--- src/rtl/pwm_pkg.sv ---
// Shared types and helpers for the PWM array: frame FSM states,
// alignment mode encodings and the centre-aligned offset calculation.
package pwm_pkg;

    typedef enum logic [1:0] {
        ST_IDLE = 2'd0,
        ST_RUN  = 2'd1,
        ST_DONE = 2'd2
    } state_e;

    localparam logic MODE_LEFT   = 1'b0;
    localparam logic MODE_CENTER = 1'b1;

    // Start slot of a centred pulse of width duty inside a period of period slots.
    function automatic int unsigned centre_off(input int unsigned period,
                                               input int unsigned duty);
        return (period - duty) >> 1;
    endfunction

endpackage

--- src/rtl/pwm_channel.sv ---
// One PWM channel: holds its duty register, compares it against the shared
// frame counter and drives a registered pulse output.
module pwm_channel
    import pwm_pkg::*;
#(
    parameter int unsigned WORD_W = 10,
    parameter int unsigned RES_W  = 7
) (
    input  logic              clk_i,
    input  logic              rst_ni,
    input  logic              capture_i,
    input  logic              run_i,
    input  logic              mode_i,
    input  logic [WORD_W-1:0] word_i,
    input  logic [RES_W-1:0]  cnt_i,
    output logic              pwm_o
);

    localparam int unsigned P = 1 << RES_W;

    logic [RES_W-1:0] duty_q, duty_d;
    logic             pwm_q, pwm_d;
    logic [RES_W:0]   off, cnt_x, duty_x;
    logic             hit;
    logic             word_unused;

    // Low-order word bits are below the duty resolution and are discarded.
    assign word_unused = ^word_i;

    // Duty capture and hit test; offset math is one bit wider so duty=0 cannot overflow.
    always_comb begin
        duty_d = duty_q;
        if (capture_i) begin
            duty_d = word_i[WORD_W-1 -: RES_W];
        end
        cnt_x  = {1'b0, cnt_i};
        duty_x = {1'b0, duty_q};
        off    = (RES_W+1)'(centre_off(P, 32'(duty_q)));
        if (mode_i == MODE_CENTER) begin
            hit = (cnt_x >= off) && (cnt_x < off + duty_x);
        end else begin
            hit = (cnt_i < duty_q);
        end
        pwm_d = run_i ? hit : 1'b0;
    end

    // Duty and pulse registers.
    always_ff @(posedge clk_i or negedge rst_ni) begin
        if (!rst_ni) begin
            duty_q <= '0;
            pwm_q  <= 1'b0;
        end else begin
            duty_q <= duty_d;
            pwm_q  <= pwm_d;
        end
    end

    assign pwm_o = pwm_q;

endmodule

--- src/rtl/pwm_array.sv ---
// Multi-channel PWM generator: a shared frame counter and start/done FSM
// drive NCH aligned pulse channels, single-shot or continuous.
module pwm_array
    import pwm_pkg::*;
#(
    parameter int unsigned NCH    = 8,
    parameter int unsigned WORD_W = 10,
    parameter int unsigned RES_W  = 7
) (
    input  logic                  clk_1Mhz,
    input  logic                  reset_n,
    input  logic                  start,
    input  logic                  cont,
    input  logic                  mode,
    input  logic [NCH*WORD_W-1:0] words,
    output logic [NCH-1:0]        pwm,
    output logic                  busy,
    output logic                  done
);

    state_e           state_q, state_d;
    logic [RES_W-1:0] cnt_q, cnt_d;
    logic             busy_q, busy_d;
    logic             done_q, done_d;
    logic             mode_q, mode_d;
    logic             capture;
    logic             run_en;

    // Next-state logic: frame start, per-slot counting, boundary reload or exit.
    always_comb begin
        state_d = state_q;
        cnt_d   = cnt_q;
        busy_d  = busy_q;
        done_d  = 1'b0;
        mode_d  = mode_q;
        capture = 1'b0;
        run_en  = 1'b0;
        case (state_q)
            ST_IDLE: begin
                if (start) begin
                    capture = 1'b1;
                    mode_d  = mode;
                    cnt_d   = '0;
                    busy_d  = 1'b1;
                    state_d = ST_RUN;
                end
            end
            ST_RUN: begin
                run_en = 1'b1;
                cnt_d  = cnt_q + RES_W'(1);
                if (cnt_q == '1) begin
                    if (cont) begin
                        capture = 1'b1;
                        mode_d  = mode;
                        done_d  = 1'b1;
                    end else begin
                        state_d = ST_DONE;
                    end
                end
            end
            ST_DONE: begin
                done_d  = 1'b1;
                busy_d  = 1'b0;
                state_d = ST_IDLE;
            end
            default: begin
                state_d = ST_IDLE;
            end
        endcase
    end

    // FSM, counter and handshake registers.
    always_ff @(posedge clk_1Mhz or negedge reset_n) begin
        if (!reset_n) begin
            state_q <= ST_IDLE;
            cnt_q   <= '0;
            busy_q  <= 1'b0;
            done_q  <= 1'b0;
            mode_q  <= MODE_LEFT;
        end else begin
            state_q <= state_d;
            cnt_q   <= cnt_d;
            busy_q  <= busy_d;
            done_q  <= done_d;
            mode_q  <= mode_d;
        end
    end

    for (genvar i = 0; i < NCH; i++) begin : g_ch
        pwm_channel #(
            .WORD_W (WORD_W),
            .RES_W  (RES_W)
        ) u_ch (
            .clk_i     (clk_1Mhz),
            .rst_ni    (reset_n),
            .capture_i (capture),
            .run_i     (run_en),
            .mode_i    (mode_q),
            .word_i    (words[i*WORD_W +: WORD_W]),
            .cnt_i     (cnt_q),
            .pwm_o     (pwm[i])
        );
    end

    assign busy = busy_q;
    assign done = done_q;

endmodule

--- config.mk ---
export PLATFORM = ihp-sg13g2
export DESIGN_NAME = pwm_array
export DESIGN_NICKNAME = d
export VERILOG_FILES = /design/src/rtl/pwm_pkg.sv /design/src/rtl/pwm_channel.sv /design/src/rtl/pwm_array.sv
export SDC_FILE = /design/constraint.sdc
export NUM_CORES = 1
export LEC_CHECK = 0
export BUFFER_PORTS_ARGS = -buffer_cell sg13g2_buf_2
export CELL_PAD_IN_SITES_DETAIL_PLACEMENT = 0
export CELL_PAD_IN_SITES_GLOBAL_PLACEMENT = 1
export CORE_MARGIN = 24
export CORE_UTILIZATION = 40
export DETAILED_ROUTE_END_ITERATION = 16
export PLACE_DENSITY = 0.82
export SYNTH_ARGS = -nofsm -noshare
export SYNTH_HDL_FRONTEND = slang
export SYNTH_SLANG_ARGS = --single-unit
--- constraint.sdc ---
create_clock -name clk_1Mhz -period 4.65 [get_ports clk_1Mhz]
set_clock_uncertainty 0.2 [all_clocks]
set_input_delay 0.93 -clock clk_1Mhz [delete_from_list [all_inputs] [get_ports clk_1Mhz]]
set_output_delay 0.93 -clock clk_1Mhz [all_outputs]
set_load 0.05 [all_outputs]
--- ihp-sg13g2_excerpts/config.mk ---
# From ihp-sg13g2/config.mk (excerpt)
# The design's config.mk overrides what is set with ?=.
export DONT_USE_CELLS += \
sg13g2_lgcp_1 \
sg13g2_sighold \
sg13g2_slgcp_1 \
sg13g2_dfrbp_2
export MIN_ROUTING_LAYER    ?= Metal2
export MAX_ROUTING_LAYER    ?= Metal5
--- ihp-sg13g2_excerpts/tech.lef ---
# From ihp-sg13g2/lef/sg13g2_tech.lef (excerpt)
LAYER Metal1
  TYPE ROUTING ;
  DIRECTION HORIZONTAL ;
  PITCH 0.42 ;
  WIDTH 0.16 ;
END Metal1
LAYER Metal2
  TYPE ROUTING ;
  DIRECTION VERTICAL ;
  PITCH 0.48 ;
  WIDTH 0.20 ;
END Metal2
LAYER Metal3
  TYPE ROUTING ;
  DIRECTION HORIZONTAL ;
  PITCH 0.42 ;
  WIDTH 0.20 ;
END Metal3
LAYER Metal4
  TYPE ROUTING ;
  DIRECTION VERTICAL ;
  PITCH 0.48 ;
  WIDTH 0.20 ;
END Metal4
LAYER Metal5
  TYPE ROUTING ;
  DIRECTION HORIZONTAL ;
  PITCH 0.42 ;
  WIDTH 0.20 ;
END Metal5
# From ihp-sg13g2/lef/sg13g2_stdcell.lef (excerpt)
SITE CoreSite
  CLASS CORE ;
  SIZE 0.48 BY 3.78 ;
END CoreSite
--- ihp-sg13g2_excerpts/setRC.tcl ---
# From ihp-sg13g2/setRC.tcl (excerpt)
# kohm/um and pF/um, for estimates until the routed wires are extracted.
set_layer_rc -layer Metal2 -resistance 2.53519E-03 -capacitance 1.69121E-04
set_layer_rc -layer Metal3 -resistance 1.54329E-03 -capacitance 1.82832E-04
set_layer_rc -layer Metal4 -resistance 6.31424E-04 -capacitance 1.66454E-04
set_layer_rc -layer Metal5 -resistance 6.84051E-04 -capacitance 8.57431E-05
set_wire_rc -signal -resistance 2.07259E-03 -capacitance 1.73072E-04
set_wire_rc -clock -resistance 2.48603E-03 -capacitance 1.44812E-04
--- ihp-sg13g2_excerpts/cells.lib ---
/* Excerpt of the cell library that the flow read, with its values unchanged. It holds, for a
   selection of cell families, the type with the most total area after synthesis (run 1). It also
   covers part of the worst setup path after layout (run 1). Delay tables are given for some arcs of
   that path. Other cells, attributes and tables are omitted. */
/* ihp-sg13g2/lib/sg13g2_stdcell_typ_1p20V_25C.lib */
library (sg13g2_stdcell_typ_1p20V_25C) {
  delay_model : table_lookup;
  capacitive_load_unit (1,pf);
  leakage_power_unit : "1pW";
  time_unit : "1ns";
  voltage_unit : "1V";
  nom_temperature : 25;
  nom_voltage : 1.2;
  operating_conditions (sg13g2_stdcell_typ_1p20V_25C) {
    process : 1;
    temperature : 25;
    voltage : 1.2;
  }
  lu_table_template (TIMING_DELAY_7x7ds1) {
    variable_1 : input_net_transition;
    variable_2 : total_output_net_capacitance;
  }
  cell (sg13g2_a221oi_1) {
    area : 14.5152;
    cell_leakage_power : 157.856;
    pin (Y) {
      direction : "output";
      function : "!((A1*A2)+(B1*B2)+C1)";
    }
    pin (A1) {
      direction : "input";
      capacitance : 0.00296655;
    }
    pin (A2) {
      direction : "input";
      capacitance : 0.00300247;
    }
    pin (B1) {
      direction : "input";
      capacitance : 0.00292453;
    }
    pin (B2) {
      direction : "input";
      capacitance : 0.00302059;
    }
    pin (C1) {
      direction : "input";
      capacitance : 0.0028559;
    }
  }
  cell (sg13g2_and4_1) {
    area : 14.5152;
    pin (X) {
      direction : "output";
      function : "(A*B*C*D)";
      timing () {
        related_pin : "B";
        timing_sense : positive_unate;
        timing_type : combinational;
        cell_rise (TIMING_DELAY_7x7ds1) {
          index_1 ("0.0186, 0.0966, 0.174, 0.3294, 0.6408, 1.263, 2.5074");
          index_2 ("0.001, 0.0234, 0.039, 0.0648, 0.108, 0.18, 0.3");
          values ( \
            "0.127583, 0.210797, 0.255763, 0.328406, 0.44857, 0.647727, 0.979931", \
            "0.157046, 0.240545, 0.285983, 0.35858, 0.478557, 0.678141, 1.0117", \
            "0.18056, 0.26552, 0.311143, 0.383898, 0.504006, 0.703886, 1.036", \
            "0.217087, 0.304998, 0.350972, 0.42413, 0.544678, 0.744496, 1.07682", \
            "0.270831, 0.3647, 0.411112, 0.48413, 0.604255, 0.804193, 1.13718", \
            "0.345623, 0.453648, 0.501508, 0.574126, 0.69408, 0.894551, 1.22651", \
            "0.453219, 0.583462, 0.636456, 0.712449, 0.833553, 1.03429, 1.36555" \
          );
        }
      }
    }
    pin (A) {
      direction : "input";
      capacitance : 0.00236977;
    }
    pin (B) {
      direction : "input";
      capacitance : 0.00249579;
    }
    pin (C) {
      direction : "input";
      capacitance : 0.00249119;
    }
    pin (D) {
      direction : "input";
      capacitance : 0.00249915;
    }
  }
  cell (sg13g2_buf_1) {
    area : 7.2576;
    pin (X) {
      direction : "output";
      function : "A";
      timing () {
        related_pin : "A";
        timing_sense : positive_unate;
        timing_type : combinational;
        cell_rise (TIMING_DELAY_7x7ds1) {
          index_1 ("0.0186, 0.0966, 0.174, 0.3294, 0.6408, 1.263, 2.5074");
          index_2 ("0.001, 0.0234, 0.039, 0.0648, 0.108, 0.18, 0.3");
          values ( \
            "0.0497009, 0.115315, 0.158891, 0.230819, 0.350969, 0.551218, 0.884669", \
            "0.0829743, 0.149228, 0.192875, 0.26469, 0.385024, 0.585176, 0.91895", \
            "0.103788, 0.170779, 0.214343, 0.286279, 0.406452, 0.606907, 0.940268", \
            "0.132908, 0.202704, 0.246186, 0.317797, 0.437829, 0.63809, 0.971759", \
            "0.172056, 0.249008, 0.292117, 0.363637, 0.483223, 0.683356, 1.01661", \
            "0.224761, 0.315172, 0.358203, 0.429152, 0.5489, 0.747993, 1.08054", \
            "0.295565, 0.406667, 0.45348, 0.525325, 0.64542, 0.845755, 1.1786" \
          );
        }
      }
    }
    pin (A) {
      direction : "input";
      capacitance : 0.00226339;
    }
  }
  cell (sg13g2_dfrbpq_1) {
    area : 48.9888;
    cell_leakage_power : 510.516;
    pin (Q) {
      direction : "output";
      function : "IQ";
    }
    pin (CLK) {
      direction : "input";
      capacitance : 0.00276968;
    }
    pin (D) {
      direction : "input";
      capacitance : 0.00141962;
    }
    pin (RESET_B) {
      direction : "input";
      capacitance : 0.00508666;
    }
    ff (IQ,IQN) {
      clear : "RESET_B'";
      clocked_on : "CLK";
      next_state : "D";
    }
  }
  cell (sg13g2_nand2_1) {
    area : 7.2576;
    cell_leakage_power : 81.2456;
    pin (Y) {
      direction : "output";
      function : "!(A*B)";
    }
    pin (A) {
      direction : "input";
      capacitance : 0.00288593;
    }
    pin (B) {
      direction : "input";
      capacitance : 0.00297812;
    }
  }
  cell (sg13g2_o21ai_1) {
    area : 9.072;
    cell_leakage_power : 126.64;
    pin (Y) {
      direction : "output";
      function : "!((A1+A2)*B1)";
    }
    pin (A1) {
      direction : "input";
      capacitance : 0.00337155;
    }
    pin (A2) {
      direction : "input";
      capacitance : 0.0033406;
    }
    pin (B1) {
      direction : "input";
      capacitance : 0.00320963;
    }
  }
}
== Cells and area after synthesis (run 1), for the excerpt's cell types ==
{| class="wikitable"
|+ Cells by type
! cell !! count !! total area (sq um)
|-
| dfrbpq_1 || 76 || 3,723.1
|-
| o21ai_1 || 114 || 1,034.2
|-
| nand2_1 || 95 || 689.5
|-
| a221oi_1 || 40 || 580.6
|-
| buf_1 || 61 || 442.7
|-
| and4_1 || 1 || 14.5
|-
| other types (27) || 479 || 4,821.4
|-
| all cells || 866 || 11,306.1
|}

== Cell delays on the worst setup path of the routed design (run 1) ==
Extracted parasitics: loads include the wires, and delays are computed at the effective capacitance, not at the whole load.

* Path type: register to register
* Launch clock arrival: 0.2936 ns

{| class="wikitable"
|+ Arc by arc
! cell !! pins !! edges !! input wire delay (ns) !! input transition (ns) !! output load (pF) !! arc delay (ns) !! arrival at the output (ns)
|-
| dfrbpq_1 || CLK -> Q || rise -> rise || 0.0000 || 0.0295 || 0.0349 || 0.2584 || 0.5521
|-
| and4_1 || B -> X || rise -> rise || 0.0002 || 0.1467 || 0.0163 || 0.2299 || 0.7821
|-
| nand2_1 || B -> Y || rise -> fall || 0.0003 || 0.0901 || 0.0148 || 0.1217 || 0.9042
|-
| nor2_2 || B -> Y || fall -> rise || 0.0002 || 0.1177 || 0.0188 || 0.1232 || 1.0275
|-
| nand3_1 || C -> Y || rise -> fall || 0.0003 || 0.1068 || 0.0077 || 0.1274 || 1.1553
|-
| a21oi_2 || A2 -> Y || fall -> rise || 0.0001 || 0.0916 || 0.0260 || 0.1532 || 1.3086
|-
| buf_1 || A -> X || rise -> rise || 0.0001 || 0.1406 || 0.0312 || 0.1832 || 1.4918
|-
| buf_1 || A -> X || rise -> rise || 0.0002 || 0.1334 || 0.0569 || 0.2513 || 1.7433
|-
| buf_1 || A -> X || rise -> rise || 0.0031 || 0.2364 || 0.0380 || 0.2239 || 1.9703
|-
| buf_1 || A -> X || rise -> rise || 0.0006 || 0.1607 || 0.0242 || 0.1693 || 2.1403
|-
| nand2_1 || B -> Y || rise -> fall || 0.0001 || 0.1055 || 0.0036 || 0.0739 || 2.2143
|-
| o21ai_1 || B1 -> Y || fall -> rise || 0.0000 || 0.0416 || 0.0030 || 0.0407 || 2.2550
|}

* Arrival: 2.2550 ns
* Data required time: 4.6132 ns
* Path slack: 2.3582 ns

==> results of run 1 <==
layout by cell type (no fill, tap or decap):
cell type and n:
buf_2 70, nand3_1 27, nor2b_1 20, mux2_2 1, buf_8 1, buf_16 16
mux2_1 26, nand3b_1 10, a22oi_1 33, nor2_2 1, nor4_1 7, inv_1 58
a221oi_1 40, or3_1 9, nor4_2 2, nor2_1 57, and4_1 1, or2_1 7
xor2_1 2, a21oi_2 1, and2_1 14, a21oi_1 63, nand4_1 9, dfrbpq_1 76
nor3_1 38, nand2b_1 30, or4_1 2, nand2_1 95, o21ai_1 114, xnor2_1 7
buf_1 89, a21o_1 14
metrics by stage:
step	setup WS, ns	hold slack, ns	utilization	std cells
after floorplan	2.874	0.1222	-	866
after global placement	2.104	0.08452	0.4215	919
after detailed placement	2.095	0.08354	0.4215	919
after CTS	2.346	0.09245	0.4497	940
after global routing	2.158	0.1077	0.4497	940
final	2.358	0.09203	0.4497	940
worst register-to-register path, stage by stage (launching register included):
cell and delay [ns]:
dfrbpq_1 0.26, and4_1 0.23, nand2_1 0.12, nor2_2 0.12, nand3_1 0.13, a21oi_2 0.15, buf_1 0.18, buf_1 0.25
buf_1 0.23, buf_1 0.17, nand2_1 0.07, o21ai_1 0.04
metal layers:
| layer | vias to the layer above | track usage | routed length (um) |
|---|---|---|---|
| Metal2 | 2802 | 0.1705 | 12510 |
| Metal3 | 154 | 0.1135 | 11160 |
| Metal1 | 3212 | - | - |
| Metal5 | - | 0 | 4 |
| Metal4 | 2 | 0.002214 | 1035 |
area by class of cell:
class	count	area (sq um)
Clock buffer	17	749.3
Sequential cell	76	3723
Clock inverter	4	21.77
Multi-Input combinational cell	630	6211
Timing Repair Buffer	159	1281
Fill cell	1756	15030
Inverter	54	293.9
registers in the layout (all words and copies together) (netlist names):
signal and cells:
g_ch.u_ch.duty_q 56, g_ch.u_ch.pwm_o 8, cnt_q 7, state_q 2, busy 1, done 1, mode_q 1
synth_stat cells, types with 9 or more instances:
| cell | n | share of area |
|---|---|---|
| a221oi_1 | 40 | 0.051 |
| nor3_1 | 38 | 0.030 |
| dfrbpq_1 | 76 | 0.33 |
| and2_1 | 14 | 0.011 |
| nor2_1 | 57 | 0.037 |
| buf_8 | 11 | 0.023 |
| nand2b_1 | 30 | 0.024 |
| nand3b_1 | 10 | 0.011 |
| nor2b_1 | 20 | 0.016 |
| buf_2 | 27 | 0.022 |
| nand2_1 | 95 | 0.061 |
| or3_1 | 9 | 0.010 |
| inv_1 | 54 | 0.026 |
| a21oi_1 | 63 | 0.051 |
| a22oi_1 | 33 | 0.032 |
| nand4_1 | 9 | 0.0087 |
| mux2_1 | 26 | 0.042 |
| o21ai_1 | 114 | 0.091 |
| nand3_1 | 27 | 0.022 |
| buf_1 | 61 | 0.039 |
| a21o_1 | 14 | 0.016 |
cell families after synthesis:
family | count (synthesis)
DFF | 76
buffers and inverters | 160
muxes | 27
and+or+nand+nor | 329
xor gates and xnor gates | 9
AOI/OAI and AO/OA | 265
worst max path at each step:
stage                                  end  slack, ns
floorplan           g_ch[3].u_ch.duty_q[0]       2.87
global placement    g_ch[7].u_ch.duty_q[1]       2.10
detailed placement  g_ch[0].u_ch.duty_q[6]       2.09
CTS                 g_ch[7].u_ch.duty_q[1]       2.35
global route        g_ch[7].u_ch.duty_q[1]       2.16
finish              g_ch[7].u_ch.duty_q[1]       2.36
power by group through the flow:
stage          registers [W]  logic [W]  clock network (W)
2_1_floorplan        0.00107   0.000935                  0
3_3_place_gp         0.00114    0.00110                  0
3_5_place_dp         0.00114    0.00110                  0
4_1_cts              0.00113    0.00111           0.000760
5_1_grt              0.00115    0.00124           0.000783
6_report             0.00113    0.00111           0.000745
==> flow_metrics.tcl, run 1 <==
set metrics [dict create \
    status "finished, violations left" \
    failed_checks "max-fanout violations" \
    gr-total-overflow 0 \
    min_path_cells 2 \
    period_minus_slack_ns 2.292 \
    n_antenna_cell 0 \
    syn_inst 866 \
    drive_gt1_frac 0.09787 \
    drt_iter0_drc 374 \
    rrSetupSlack_ns 2.36 \
    switchingPower_w 0.001005 \
    timing.rr.end "g_ch[7].u_ch.duty_q[1]" \
    clock_sinks 76 \
    tns_ns 0 \
    drc 0 \
    relSlewSlack 0.8469 \
    r2r_cells 11 \
    critPathMaxFanout 8 \
    critPathMaxStageDelay_ns 0.26 \
    sw_frac_of_total 0.3360 \
    startpoint_type "register" \
    synth_compound_area_frac 0.2421 \
    ant_nets 0 \
    hold_viol 0 \
    power.share.clock 0.249 \
    drt_pass1_iterations 4 \
    h-tree-depth 4 \
    core-area_sq_um 27310 \
    gr-usage-all-layers 0.07004 \
    synth.distinct_cells 33 \
    crit_path_cell_trace "and4_1, nand2_1, nor2_2, nand3_1, a21oi_2, buf_1, buf_1, buf_1, buf_1, nand2_1, o21ai_1" \
    place.gp.congestion 0.4889 \
    dp_hpwl_mm 19.34 \
    wl_per_cell_um 26.29 \
    vias_per_cell 6.564 \
    post_cts_resized 0 \
    power.internal_w 0.001984 \
    fin_crit_sh 0.4929 \
    required_ns 4.61 \
    synth_simple_gate_area_share 0.2521 \
    reg2reg_from "cnt_q[2]" \
    arrival_ns 2.25 \
    ys.warnings.count 1 \
    grt_max_degree 17 \
    yosys.area_share.xor_xnor 0.01155 \
    rsz0062_at_grt "false" \
    critPathTopFamily "buffers and inverters" \
    crit_path_top_delay_cell "dfrbpq_1" \
    worstSetupStartpoint "cnt_q[2]" \
    synthFlopType "dfrbpq_1" \
    tap_cells 0 \
    grt_pass1_vias 6128 \
    finalSetupViolCount 0 \
    min_from "busy" \
    clock_latency_ns 0.30 \
    die_x_um 216.1 \
    hold_path_class "reg2reg" \
    cp_num_cells 11 \
    clockBufferDepth 2 \
    design_area_sq_um 12280 \
    die_h_um 216.1 \
    worst_slew_pin_slew_ns 0.3839 \
    synth_nets 951 \
    pwr-share-seq 0.378 \
    path_buf_inv 4 \
    postCtsHoldBufs 0 \
    p_leak_nw 983.5 \
    fp-row-count 43 \
    drv_cap 0 \
    grt_antenna_before_repair 0 \
    start_util 0.4141 \
    die_area_sq_um 46710 \
    whs_endpoint "busy" \
    clkTransAtPathRegs_ns 0.03 \
    synth_comb_area_leader "simple AND/OR/NAND/NOR gates" \
    cts-root-buf "buf_8" \
    end_kind "register" \
    syn_area_sq_um 11310 \
    port_buffers 70 \
    ir_worst_vdd_mv 5.117 \
    io_pins 95 \
    syn_to_final_growth_pct 8.601 \
    cts_tree "built" \
    place_area_sq_um 11510 \
    drt_wl_total_mm 24.71 \
    yosys-mux-area-fraction 0.04349 \
    layout.nets 1023 \
    grt_pass1_wl_mm 38.93 \
    fmax_mhz 436.3 \
    cts_setup_buffers 0 \
    path_class "reg2reg" \
    crit_top_cell "buf_1" \
    ys_ff_latch 76 \
    drv_slew 0 \
    vias 6170 \
    pwr_density_cell_nw_per_um2 243.5 \
    synth.avg_cell_area_sq_um 13.06 \
    power_frac_comb 0.373 \
    power.total_w 0.002990 \
    seq_area_frac_synth 0.3293 \
    cts_made_buffers 17 \
    fanout_violations 1 \
]
Power figures use the tool's default switching activity.
==> run 2, diff against run 1 <==
- ABC_AREA: not set -> 1
- PLACE_DENSITY: 0.82 -> 0.83
- clock period: 4.65 -> 2.3 ns (I/O delays scaled with it)
==> flow_metrics.tcl, run 2 <==
set metrics [dict create \
    status "finished, violations left" \
    failed_checks "max-fanout violations" \
    clkTransAtPathRegs_ns 0.03 \
    cts_tree "built" \
    gr-usage-metal3 0.1028 \
    relSlewSlack 0.8893 \
    die_area_sq_um 44020 \
    drt_wl_total_mm 23.23 \
    cts-root-buf "buf_8" \
    startpoint_type "register" \
    rrSetupSlack_ns 0.34 \
    wl_per_cell_um 24.98 \
    seq_area_frac_synth 0.3555 \
    min_path_cells 2 \
    worst_slew_pin_slew_ns 0.2776 \
    synthFlopType "dfrbpq_1" \
    tns_ns 0 \
    cts_setup_buffers 0 \
    crit_top_cell "inv_2" \
    seq_area_sq_um 3723 \
    finalSetupViolCount 0 \
    ys_ff_latch 76 \
    synth_top_area_share 0.3555 \
    required_ns 2.28 \
    synth_most_common_cell "nand2_1" \
    synthTopCellsByCount "nand2_1 (169), nor2_1 (106), dfrbpq_1 (76)" \
    reg2reg_from "cnt_q[2]" \
    r2r_cells 12 \
    dp_hpwl_mm 18.14 \
    gr-usage-all-layers 0.07133 \
    synth.distinct_cells 28 \
    clockBufferDepth 2 \
    critPathMaxStageDelay_ns 0.27 \
    period_minus_slack_ns 1.963 \
    vias 5678 \
    top_register "g_ch.u_ch.duty_q" \
    drv_cap 0 \
    path_buf_inv 6 \
    place.gp.congestion 0.5023 \
    synth.avg_cell_area_sq_um 12.84 \
    final_common_cell "nand2_1" \
    clock_latency_ns 0.30 \
    grt_max_degree 17 \
    die_h_um 209.8 \
    syn_area_sq_um 10470 \
    critPathTopFamily "buffers and inverters" \
    p_leak_nw 918.9 \
    ir_worst_vdd_mv 13.44 \
    grt_pass1_vias 5547 \
    syn_inst 816 \
    core-area_sq_um 25680 \
    arrival_ns 1.94 \
    holdWs_ns 0.1016 \
    post_cts_resized 0 \
    hold_path_class "reg2reg" \
    end_kind "register" \
    path_class "reg2reg" \
    synth_largest_area_cell "dfrbpq_1" \
    fill_cells 1659 \
    pwr_density_cell_nw_per_um2 626.1 \
    io_pins 95 \
    metal2_usage 0.1925 \
    min_from "busy" \
    whs_endpoint "busy" \
    synth_nets 901 \
    grt_antenna_before_repair 0 \
    drt_iter0_drc 298 \
    die_x_um 209.8 \
    drt_pass1_iterations 4 \
    critPathMaxFanout 8 \
    vias_per_cell 6.105 \
    syn_to_final_growth_pct 12.30 \
    drive_gt1_frac 0.1581 \
    fp-row-count 42 \
    h-tree-depth 4 \
    ys_top_cells_by_area "dfrbpq_1 (36%), nand2_1 (12%), nor2_1 (7.3%)" \
    grt_pass1_wl_mm 36.99 \
    busiest_layer "Metal2" \
    n_antenna_cell 0 \
    timing.rr.end "g_ch[5].u_ch.duty_q[6]" \
    dp_slack_ns 0.3494 \
    tap_cells 0 \
    gr-total-overflow 0 \
    fmax_mhz 509.3 \
    fin_crit_sh 0.8536 \
    fanout_violations 1 \
    largest_reg_flops 56 \
    postCtsHoldBufs 0 \
    drv_slew 0 \
    layout.nets 1013 \
    cp_num_cells 12 \
    fin_ws_ns 0.3367 \
    ys.warnings.count 1 \
    hold_viol 0 \
    crit_path_cell_trace "inv_2, nor2_2, inv_2, nor3_2, inv_2, nor2_2, a21oi_2, a21o_1, buf_4, buf_1, buf_1, a21oi_2" \
    ant_nets 0 \
    crit_path_top_delay_cell "dfrbpq_1" \
    port_buffers 70 \
    drc 0 \
    cts_made_buffers 17 \
    multi_input_area_sq_um 5681 \
    final_cell_mix "nand2_1 (169), nor2_1 (106), dfrbpq_1 (76), buf_2 (75), buf_1 (72)" \
    grtUsagemetal4 0 \
    start_util 0.4079 \
    rsz0062_at_grt "false" \
    clock_sinks 76 \
]
-- run 2: cell count changes after synthesis, sizes merged, moves of 18 or more --
cell	before	now
nor2b	20	2
a221oi	40	3
nand2b	30	7
nand3	27	50
a22oi	33	67
o21ai	114	59
mux2	27	8
buf	106	56
a21oi	64	102
nor2	58	112
nand2	95	170
nor3	38	11
-- run 2: worst reg2reg max path: cells and delay by family, from the launching register on --
kind / cells / stage delay [ns]
DFF: 1 / 0.27
AOI/OAI and AO/OA: 3 / 0.39
buffers and inverters: 6 / 0.69
and+or+nand+nor: 3 / 0.31
-- run 2: stage by stage --
stage,power (W),util,instances,area (sq um)
final,0.007364,0.4580,930,11760
after global routing,0.007892,0.4580,930,11760
after CTS,0.007405,0.4580,930,11760
after detailed placement,0.005861,0.4280,909,10990
after global placement,0.005817,0.4280,909,10990
after floorplan,0.005293,-,816,10470
-- run 2: report_power, final --
group	switching [W]	internal [W]
logic	0.00184	0.00105
registers	0.000399	0.00257
clock network	0.000464	0.00105
total	0.00270	0.00466
-- run 2: how the worst max path moves through the flow --
stage | slack (ns) | endpoint | start
2_1_floorplan | 0.83 | mode_q | cnt_q[2]
3_3_place_gp | 0.39 | mode_q | cnt_q[2]
3_5_place_dp | 0.35 | g_ch[5].u_ch.duty_q[6] | cnt_q[2]
4_1_cts | 0.32 | g_ch[5].u_ch.duty_q[6] | cnt_q[2]
5_1_grt | 0.18 | g_ch[5].u_ch.duty_q[6] | cnt_q[2]
6_report | 0.34 | g_ch[5].u_ch.duty_q[6] | cnt_q[2]
-- run 2: cell families (layout without fill, tap and decap cells) --
kind of cell,count (synthesis),count (layout),synth area share
AOI/OAI and AO/OA,233,233,0.2368
xor gates and xnor gates,15,15,0.02079
buffers and inverters,120,234,0.1022
DFF,76,76,0.3555
muxes,8,8,0.01386
and+or+nand+nor,364,364,0.2708
-- run 2: area by class of cell --
type | instances | share of cell area
inverter | 64 | 0.03023
multi-input combinational | 620 | 0.4830
timing repair buffer | 149 | 0.1047
clock buffer | 17 | 0.06370
sequential | 76 | 0.3165
clock inverter | 4 | 0.001851
-- run 2: layer usage --
metal | vias up | part of all wire | wire [um]
Metal4 | 2 | 0.037 | 856
Metal1 | 3050 | - | -
Metal2 | 2474 | 0.56 | 13110
Metal3 | 152 | 0.40 | 9258
Metal5 | - | 0.00013 | 3
==> run 3, diff against run 2 <==
- ABC_AREA: 1 -> not set
- PLACE_DENSITY: 0.83 -> 0.82
==> flow_metrics.tcl, run 3 (synthesis gave the netlist of run 1 again) <==
set metrics [dict create \
    gr-total-overflow 0 \
    grt_antenna_before_repair 0 \
    wl_per_cell_um 25.76 \
    post_cts_resized 0 \
    vias_per_cell 6.348 \
    finalSetupViolCount 0 \
    die_area_sq_um 46710 \
    drive_gt1_frac 0.1004 \
    port_buffers 70 \
    multi_input_area_sq_um 6211 \
    cts_made_buffers 17 \
    grt_max_degree 17 \
    status "finished, violations left" \
    io_pins 95 \
    clock_latency_ns 0.31 \
    relSlewSlack 0.8327 \
    clock_sinks 76 \
    fanout_violations 1 \
    worst_slew_pin_slew_ns 0.4195 \
    cts_setup_buffers 0 \
    drt_pass1_iterations 5 \
    fp-row-count 43 \
    die_x_um 216.1 \
    drv_slew 0 \
    rsz0062_at_grt "false" \
    path_class "reg2reg" \
    top_register "g_ch.u_ch.duty_q" \
    die_h_um 216.1 \
    ir_worst_vdd_mv 8.366 \
    drt_wl_total_mm 24.63 \
    ant_nets 0 \
    clkTransAtPathRegs_ns 0.03 \
    failed_checks "max-fanout violations" \
    startpoint_type "register" \
    h-tree-depth 4 \
    drt_iter0_drc 281 \
    pwr_density_cell_nw_per_um2 489.3 \
    power.total_w 0.006083 \
    end_kind "register" \
    start_util 0.4141 \
    postCtsHoldBufs 0 \
    drc 0 \
    gr-usage-all-layers 0.07091 \
    final_util 0.4553 \
    syn_to_final_growth_pct 9.949 \
    fmax_mhz 505.4 \
    drv_cap 0 \
    final_cell_mix "o21ai_1 (114), buf_1 (101), nand2_1 (95), dfrbpq_1 (76), buf_2 (72)" \
    critPathMaxFanout 8 \
    grt_pass1_vias 6163 \
    seq_area_sq_um 3723 \
    fin_crit_sh 0.8602 \
    cts-root-buf "buf_8" \
    clockBufferDepth 2 \
    vias 6069 \
    final_common_cell "o21ai_1" \
    cts_tree "built" \
    period_minus_slack_ns 1.979 \
    tns_ns 0 \
    core-area_sq_um 27310 \
    p_leak_nw 983.9 \
    place.gp.congestion 0.4795 \
    n_antenna_cell 0 \
    largest_reg_flops 56 \
    dp_hpwl_mm 19.59 \
    tap_cells 0 \
    hold_viol 0 \
    layout.nets 1039 \
    hold_path_class "reg2reg" \
    arrival_ns 1.92 \
    required_ns 2.24 \
    grt_pass1_wl_mm 39.29 \
    fill_cells 1729 \
]
[run 3: cell type report]
cell class                      count  share of cell area
Sequential cell                    76              0.2995
Inverter                           54             0.02364
Clock buffer                       17             0.06027
Clock inverter                      4            0.001751
Timing Repair Buffer              175              0.1153
Multi-Input combinational cell    630              0.4996
[run 3: critical path: stages, from the launching register on]
cell	delay (ns)
dfrbpq_1	0.24
buf_1	0.18
buf_1	0.20
buf_1	0.18
a21oi_1	0.06
o21ai_1	0.10
o21ai_1	0.08
mux2_1	0.13
a221oi_1	0.17
o21ai_1	0.10
o21ai_1	0.16
[run 3: per-stage QoR]
stage	setup slack, ns	instance area (sq um)	std cells	hold WS [ns]
after floorplan	0.8056	11310	866	0.1222
final	0.3215	12430	956	0.09902
after detailed placement	0.3327	11660	935	0.08968
after global placement	0.3442	11660	935	0.09726
after global routing	0.1008	12430	956	0.02351
after CTS	0.3241	12430	956	0.07585
[run 3: report_power, final]
group	total (W)	internal, W	switching [W]
clock	0.00151	0.00105	0.000463
sequential	0.00228	0.00210	0.000173
combinational	0.00229	0.000889	0.00140
[run 3: final timing paths]
check                                         end  depth (start not counted)  slack (ns)  startpoint
max in group asynchronous  g_ch[1].u_ch.duty_q[6]                          3        1.15     reset_n
min in group asynchronous  g_ch[2].u_ch.duty_q[5]                          2        0.39     reset_n
min                                          busy                          2         0.1        busy
max reg2reg                    g_ch[3].u_ch.pwm_o                         10        0.32    cnt_q[0]
min reg2reg                                  busy                          2         0.1        busy
max                            g_ch[3].u_ch.pwm_o                         10        0.32    cnt_q[0]
[run 3: routing by layer]
| metal | GRT usage | routed length [um] |
|---|---|---|
| Metal5 | 0 | 0 |
| Metal4 | 0.0003691 | 792 |
| Metal3 | 0.1154 | 10920 |
| Metal2 | 0.1739 | 12910 |
